`src/rtl/dstar_frame_tx.sv`:
```
// Serial framer: 64-bit word -> 10 bytes (A5 header, 8 payload bytes LSB first, XOR checksum),
// each byte 8N1 at CLKS_PER_BIT clocks per bit, followed by GAP_BITS idle-high bit times.
module dstar_frame_tx #(
  parameter int CLKS_PER_BIT = 4,
  parameter int GAP_BITS     = 2
) (
  input  logic        I_clk,
  input  logic        I_Rst,
  input  logic [63:0] I_data,
  input  logic        I_data_valid,
  output logic        O_tx_ready,
  output logic        O_txb,
  output logic        O_frame_done
);

  localparam int          CW       = (CLKS_PER_BIT > 1) ? $clog2(CLKS_PER_BIT) : 1;
  localparam logic [CW-1:0] CNT_LAST = CW'(CLKS_PER_BIT - 1);
  localparam logic [3:0]  GAP_LAST = (GAP_BITS > 0) ? 4'(GAP_BITS - 1) : 4'd0;

  typedef enum logic [2:0] {S_IDLE, S_START, S_DATA, S_STOP, S_GAP} state_e;

  state_e        state_q, state_d;
  logic [CW-1:0] clk_cnt_q, clk_cnt_d;
  logic [3:0]    bit_q, bit_d;
  logic [3:0]    byte_q, byte_d;
  logic [63:0]   data_q, data_d;
  logic [7:0]    csum_q, csum_d;
  logic          txb_q, txb_d;
  logic          rdy_q, rdy_d;
  logic          done_q, done_d;

  logic          accept, bit_end, last_byte;
  logic [7:0]    in_xor, cur_byte;
  logic [2:0]    pay_sel;

  assign accept    = (state_q == S_IDLE) && rdy_q && I_data_valid;
  assign bit_end   = (clk_cnt_q == CNT_LAST);
  assign last_byte = (byte_q == 4'd9);

  always_comb begin
    in_xor = '0;
    for (int i = 0; i < 8; i++) in_xor = in_xor ^ I_data[8*i +: 8];
  end

  // State register
  always_ff @(posedge I_clk or posedge I_Rst) begin
    if (I_Rst) begin
      state_q   <= S_IDLE;
      clk_cnt_q <= '0;
      bit_q     <= '0;
      byte_q    <= '0;
    end else begin
      state_q   <= state_d;
      clk_cnt_q <= clk_cnt_d;
      bit_q     <= bit_d;
      byte_q    <= byte_d;
    end
  end

  // Next state and counters
  always_comb begin
    state_d   = state_q;
    clk_cnt_d = clk_cnt_q;
    bit_d     = bit_q;
    byte_d    = byte_q;
    case (state_q)
      S_IDLE:  if (accept) state_d = S_START;
      S_START: if (bit_end) state_d = S_DATA;
      S_DATA:  if (bit_end && bit_q == 4'd7) state_d = S_STOP;
      S_STOP: begin
        if (bit_end) begin
          if (last_byte) begin
            state_d = (GAP_BITS == 0) ? S_IDLE : S_GAP;
          end else begin
            state_d = S_START;
            byte_d  = byte_q + 4'd1;
          end
        end
      end
      S_GAP:   if (bit_end && bit_q == GAP_LAST) state_d = S_IDLE;
      default: state_d = S_IDLE;
    endcase
    if (state_d != state_q) begin
      clk_cnt_d = '0;
      bit_d     = '0;
    end else if (state_q != S_IDLE) begin
      clk_cnt_d = bit_end ? '0 : clk_cnt_q + CW'(1);
      if (bit_end) bit_d = bit_q + 4'd1;
    end
    if (state_d == S_IDLE) byte_d = '0;
  end

  // Outputs: line level is computed for the state being entered so O_txb stays registered
  always_comb begin
    pay_sel  = 3'(byte_d - 4'd1);
    case (byte_d)
      4'd0:    cur_byte = 8'hA5;
      4'd9:    cur_byte = csum_q;
      default: cur_byte = data_q[{pay_sel, 3'b000} +: 8];
    endcase
    case (state_d)
      S_START: txb_d = 1'b0;
      S_DATA:  txb_d = cur_byte[bit_d[2:0]];
      default: txb_d = 1'b1;
    endcase
    rdy_d  = (state_d == S_IDLE);
    done_d = (state_q == S_STOP) && bit_end && last_byte;
    data_d = accept ? I_data : data_q;
    csum_d = accept ? in_xor : csum_q;
  end

  always_ff @(posedge I_clk or posedge I_Rst) begin
    if (I_Rst) begin
      data_q <= '0;
      csum_q <= '0;
      txb_q  <= 1'b1;
      rdy_q  <= 1'b0;
      done_q <= 1'b0;
    end else begin
      data_q <= data_d;
      csum_q <= csum_d;
      txb_q  <= txb_d;
      rdy_q  <= rdy_d;
      done_q <= done_d;
    end
  end

  assign O_txb        = txb_q;
  assign O_tx_ready   = rdy_q;
  assign O_frame_done = done_q;

endmodule

```
`config.mk`:
```
export PLATFORM = ihp-sg13g2
export DESIGN_NAME = dstar_frame_tx
export DESIGN_NICKNAME = d
export VERILOG_FILES = /design/src/rtl/dstar_frame_tx.sv
export SDC_FILE = /design/constraint.sdc
export NUM_CORES = 1
export LEC_CHECK = 0
export BUFFER_PORTS_ARGS = -buffer_cell sg13g2_buf_4
export CORE_MARGIN = 17
export CORE_UTILIZATION = 35
export DETAILED_ROUTE_END_ITERATION = 8
export GPL_ROUTABILITY_DRIVEN = 0
export SLEW_MARGIN = 20
export SYNTH_ARGS = -nofsm -noshare
export SYNTH_HDL_FRONTEND = slang
export SYNTH_SLANG_ARGS = --single-unit
```
`constraint.sdc`:
```
create_clock -name I_clk -period 3.9 [get_ports I_clk]
set_clock_uncertainty 0.2 [all_clocks]
set_input_delay 0.78 -clock I_clk [delete_from_list [all_inputs] [get_ports I_clk]]
set_output_delay 0.78 -clock I_clk [all_outputs]
set_load 0.02 [all_outputs]
```
==> results_dict.tcl, run 1 <==
set metrics [dict create \
    worst_pin_slew_ns 0.449 \
    vias_per_cell 6.43 \
    yosys.area.top_type "dfrbpq_1" \
    dieArea_um2 38400 \
    grt_setup_unrepaired "no" \
    clk_pin_slew_ns 0.03 \
    yosys.area_share.simple_pct 13.1 \
    cts-root-buf "buf_8" \
    crit_fanout 8 \
    dr.first_iter.drc_count 226 \
    max_slew_margin_pct 82.1 \
    cp.required_ns 3.86 \
    routedWlPerCell_um 30.7 \
    layout_commonest_cell "dfrbpq_1" \
    hold_viol 0 \
    nNetsFinal 646 \
    status "complete, but fails checks" \
    postCtsHoldBufs 0 \
    drive_gt1_share_pct 16.2 \
    ctsHtreeMaxLevel 4 \
    insertion_delay_ns 0.29 \
    drv_slew 0 \
    taps 0 \
    die_h_um 196 \
    cts_resized 0 \
    fin_tns_setup_ns 0 \
    critPathCaptureType "flip-flop" \
    drcViolationCount 0 \
    start_util_pct 35.8 \
    synth_comb_area_leader "multiplexers" \
    die_w_um 196 \
    syn_to_final_growth_pct 17.4 \
    postCtsSetupRepairBufs 0 \
    crit_path_max_incr_delay_ns 0.43 \
    power.leakage_nw 1000 \
    mostFrequentLayoutCells "dfrbpq_1 (88), mux2_1 (72), buf_4 (69), xnor2_1 (62), buf_1 (37)" \
    io_pins 70 \
    cp-start-kind "flip-flop" \
    period_share_pct 65.5 \
    finalSetupViolCount 0 \
    fmax_mhz 392 \
    dominantRegCellSynth "dfrbpq_1" \
    cpLargestDelayFamily "compound AO/OA/AOI/OAI gates" \
    criticalPathCategory "flip-flop to flip-flop" \
    cts_buffers 17 \
    dpl.hpwl_um 14500 \
    synthCells 484 \
    min_period_ns 2.55 \
    core_area_um2 25600 \
    seq_area_frac_synth_pct 47.0 \
    synth_top_area_share_pct 47.0 \
    synth_area_leaders "dfrbpq_1 (47%), mux2_1 (14%), xnor2_1 (9.8%), a21oi_1 (3.0%), buf_8 (2.3%)" \
    antenna_found_initial 0 \
    r2r_start "state_q[1]" \
    syn_nets 551 \
    drt-total-wl_um 17900 \
    cp_common_cell "a221oi_1" \
    clkSinkCount 88 \
    synth-xor-area-share_pct 10.3 \
    cts_tree "done" \
    violations "max-fanout violations" \
    grt-ovfl-total 0 \
    avgSynthCellArea_um2 19.0 \
    clk_path_buf_depth 2 \
    drv_fanout 1 \
    worstSetupStartpoint "state_q[1]" \
    ant_nets 0 \
    ys_types 37 \
    synth_warnings 1 \
    grt_max_degree 17 \
    grt_util_all_layers_pct 6.46 \
    synth-compound-area-share_pct 9.37 \
    yosys_register_bits 88 \
    drv_cap 0 \
    critPathArrivalTime_ns 2.51 \
    synthMuxAreaShare_pct 14.2 \
    power_density_nw_per_um2 207 \
    n_antenna_cell 0 \
    grt_pass1_wl_um 28600 \
    finalPower_mw 2.23 \
    io_buffer_count 69 \
    dr.pass1.iters 4 \
    cp_num_buf_inv 1 \
    hp-start "csum_q[2]" \
    vias 3763 \
    crit_chain "nand4_1, o21ai_1, xor2_1, buf_1, a221oi_1, a21oi_1, a21o_1, a221oi_1, nor4_1, a221oi_1" \
    syn_area_um2 9180 \
    hold_path_class "flip-flop to flip-flop" \
    cp_slowest_cell "nand4_1" \
    grt_pass1_vias 4135 \
    rows 42 \
    ir_worst_vdd_mv 4.41 \
]
-- layout make-up --
class / count / area (um2)
clock inverter: 8 / 43.5
multi-input combinational: 350 / 4310
fill: 1534 / 14800
timing repair buffer: 106 / 1270
sequential: 88 / 4310
clock buffer: 17 / 749
inverter: 16 / 88.9
-- synthesized netlist by cell type, types with 6 or more instances --
library cell	n
a21o_1	6
a21oi_1	30
a221oi_1	13
a22oi_1	10
and2_1	11
buf_1	10
buf_4	8
buf_8	9
dfrbpq_1	88
inv_1	15
mux2_1	72
nand2_1	23
nand2b_1	9
nand3_1	14
nand4_1	8
nor2_1	28
nor2b_1	8
nor3_1	10
o21ai_1	22
xnor2_1	62
-- power by group --
part	internal [mW]	switching, mW
combinational	0.0642	0.0518
clock	0.619	0.284
sequential	1.21	0
-- worst reg2reg max path, stage delays in order, from the launching register on --
cell and delay [ns]:
dfrbpq_1 0.26, nand4_1 0.43, o21ai_1 0.33, xor2_1 0.23
buf_1 0.29, a221oi_1 0.10, a21oi_1 0.10, a21o_1 0.09
a221oi_1 0.06, nor4_1 0.20, a221oi_1 0.13
-- sequential cells by signal, summed over array words and instances (netlist names) --
register / count
clk_cnt_q: 2
bit_q: 4
O_tx_ready: 1
csum_q: 8
O_txb: 1
state_q: 3
O_frame_done: 1
byte_q: 4
data_q: 64
-- cells by family after synthesis --
logic type	Yosys count
compound gates	82
xor+xnor	65
buf+inv	46
flops	88
mux	72
simple gates	131
-- stage by stage --
stage	area (um2)	utilization, %	worst slack [ns]	hold WS, ns	cells
floorplan	9180	-	1.19	0.0804	484
global placement	9980	39.0	1.34	0.0956	560
detailed placement	9980	39.0	1.32	0.104	560
CTS	10800	42.1	1.40	0.110	585
global route	10800	42.1	1.18	0.130	585
finish	10800	42.1	1.35	0.108	585
-- metal layers --
metal	GRT usage, %	share of wire, %	vias up	wire (um)
Metal3	10.0	43	110	7730
Metal4	0.381	3.7	2	658
Metal2	16.2	53	1694	9540
Metal1	-	-	1957	-
Metal5	0	0.072	-	13
-- worst paths after layout --
path,endpoint,cells after the start,slack [ns]
setup / recovery,O_txb,10,1.35
hold / removal,csum_q[2],2,0.11
min in group asynchronous,data_q[0],2,0.62
setup reg to reg,O_txb,10,1.35
hold reg to reg,csum_q[2],2,0.11
max in group asynchronous,clk_cnt_q[1],5,2.17
Note: power is estimated with default switching activity, not from simulation.
==> run 2, diff against run 1 <==
- clock period: 3.9 -> 2.5 ns (I/O delays scaled with it)
==> results_dict.tcl, run 2 (synthesized netlist as in run 1, its figures left out) <==
set metrics [dict create \
    postCtsSetupRepairBufs 0 \
    cp_num_buf_inv 0 \
    max_slew_margin_pct 82.1 \
    fin_cells 594 \
    die_h_um 196 \
    hp-start "csum_q[7]" \
    taps 0 \
    dr_wl_metal3_um 8010 \
    use_metal3_pct 10.4 \
    combPwrFrac_pct 5.2 \
    wl_metal2_um 9430 \
    grt_pass1_wl_um 28800 \
    p_int_mw 2.96 \
    dr_wl_metal4_um 799 \
    top_regs "data_q (64), csum_q (8)" \
    dp_cells 569 \
    die_w_um 196 \
    cp.required_ns 2.45 \
    period_share_pct 90.1 \
    dpl.hpwl_um 14800 \
    largest_reg_flops 64 \
    io_buffer_count 69 \
    fin_tns_setup_ns 0 \
    start_util_pct 35.8 \
    finalPower_mw 3.49 \
    clk_path_buf_depth 2 \
    grt-busiest-layer "Metal2" \
    violations "max-fanout violations" \
    reg2regPathDepth 8 \
    use_metal2_pct 16.2 \
    r2r_end "O_txb" \
    hold_path_class "flip-flop to flip-flop" \
    worst_pin_slew_ns 0.449 \
    drv_cap 0 \
    gr-usage-metal4_pct 0.428 \
    drv_slew 0 \
    ir_worst_vdd_mv 6.38 \
    dieArea_um2 38400 \
    critPathArrivalTime_ns 2.20 \
    hold_depth 2 \
    grt_setup_unrepaired "no" \
    dr.pass1.iters 5 \
    n_antenna_cell 0 \
    clk_pin_slew_ns 0.03 \
    cp-start-kind "flip-flop" \
    rows 42 \
    cts_tree "done" \
    ant_nets 0 \
    clkSinkCount 88 \
    fill_cells 1537 \
    drcViolationCount 0 \
    crit_path_max_incr_delay_ns 0.44 \
    power_density_nw_per_um2 321 \
    dr.first_iter.drc_count 215 \
    fmax_mhz 444 \
    setup_ws_ns 0.247 \
    top_register "data_q" \
    grt-ovfl-total 0 \
    regArea_um2 4310 \
    r2r_start "state_q[1]" \
    mostFrequentLayoutCells "dfrbpq_1 (88), mux2_1 (72), buf_4 (69), xnor2_1 (62), buf_1 (45)" \
    ctsHtreeMaxLevel 4 \
    cts_resized 0 \
    grt_max_degree 17 \
    multi_input_area_um2 4310 \
    preCtsSetupSlack_ns 0.288 \
    min_to "csum_q[7]" \
    cts_buffers 17 \
    drt-total-wl_um 18300 \
    critPathCaptureType "flip-flop" \
    postCtsHoldBufs 0 \
    power.leakage_nw 995 \
    p_sw_uw 526 \
    drive_gt1_share_pct 16.2 \
    p_clk_share_pct 40.5 \
    cts-root-buf "buf_8" \
    vias 3881 \
    crit_fanout 8 \
    syn_to_final_growth_pct 18.2 \
    cp_slowest_cell "xor2_1" \
    status "complete, but fails checks" \
    nNetsFinal 655 \
    cpLargestDelayFamily "simple AND/OR/NAND/NOR gates" \
    routedWlPerCell_um 30.7 \
    antenna_found_initial 0 \
    min_period_ns 2.25 \
    rrSetupSlack_ns 0.25 \
    core_area_um2 25600 \
    crit_chain "nand4_1, o21ai_1, xor2_1, nand4_1, and2_1, a221oi_1, nor4_1, a221oi_1" \
    pwr-share-seq_pct 54.2 \
    insertion_delay_ns 0.30 \
    io_pins 70 \
    criticalPathCategory "flip-flop to flip-flop" \
    grt_pass1_vias 4173 \
    holdWs_ns 0.106 \
    vias_per_cell 6.53 \
    layout_commonest_cell "dfrbpq_1" \
    grt_util_all_layers_pct 6.57 \
    finalSetupViolCount 0 \
    drv_fanout 1 \
    switching_share_pct 15.1 \
    hold_viol 0 \
]
## run 2: cell count changes in the layout (fill, tap and decap cells not counted), sizes merged
cell  before  now
buf      123  132
## run 2: layout make-up
class / count / area share, %
Multi-Input combinational cell: 350 / 39.8
Timing Repair Buffer: 115 / 12.3
Clock inverter: 8 / 0.402
Sequential cell: 88 / 39.8
Inverter: 16 / 0.820
Clock buffer: 17 / 6.91
## run 2: worst max path at each step
stage                     startpoint           end  slack, ns  depth (start not counted)
after floorplan                I_Rst  O_frame_done       0.07                          1
after detailed placement  state_q[1]         O_txb       0.29                          9
final                     state_q[1]         O_txb       0.25                          8
after CTS                 state_q[1]         O_txb       0.28                          9
after global placement    state_q[1]         O_txb       0.36                          9
after global routing      state_q[2]         O_txb       0.03                         11
## run 2: power groups by stage
| stage | combinational, mW | sequential (mW) | clock [mW] |
|---|---|---|---|
| finish | 0.182 | 1.89 | 1.41 |
| global route | 0.201 | 1.89 | 1.49 |
| CTS | 0.187 | 1.89 | 1.43 |
| detailed placement | 0.185 | 1.91 | 0 |
| global placement | 0.182 | 1.91 | 0 |
| floorplan | 0.0877 | 1.91 | 0 |
## run 2: routing by layer
layer | vias to the layer above | part of all wire, %
Metal2 | 1786 | 52
Metal4 | 5 | 4.4
Metal5 | - | 0.10
Metal3 | 109 | 44
Metal1 | 1981 | -
## run 2: worst reg2reg max path, delay by kind of cell (launching register included)
| kind | cells | stage delay (ns) |
|---|---|---|
| AO/OA/AOI/OAI | 3 | 0.57 |
| flip-flops | 1 | 0.26 |
| XOR/XNOR | 1 | 0.44 |
| AND/OR/NAND/NOR | 4 | 0.65 |
## run 2: stage by stage
stage / utilization [%] / cell area (um2)
after floorplan: - / 9180
after global placement: 39.2 / 10000
after detailed placement: 39.2 / 10000
after CTS: 42.3 / 10800
after global routing: 42.3 / 10800
final: 42.3 / 10800
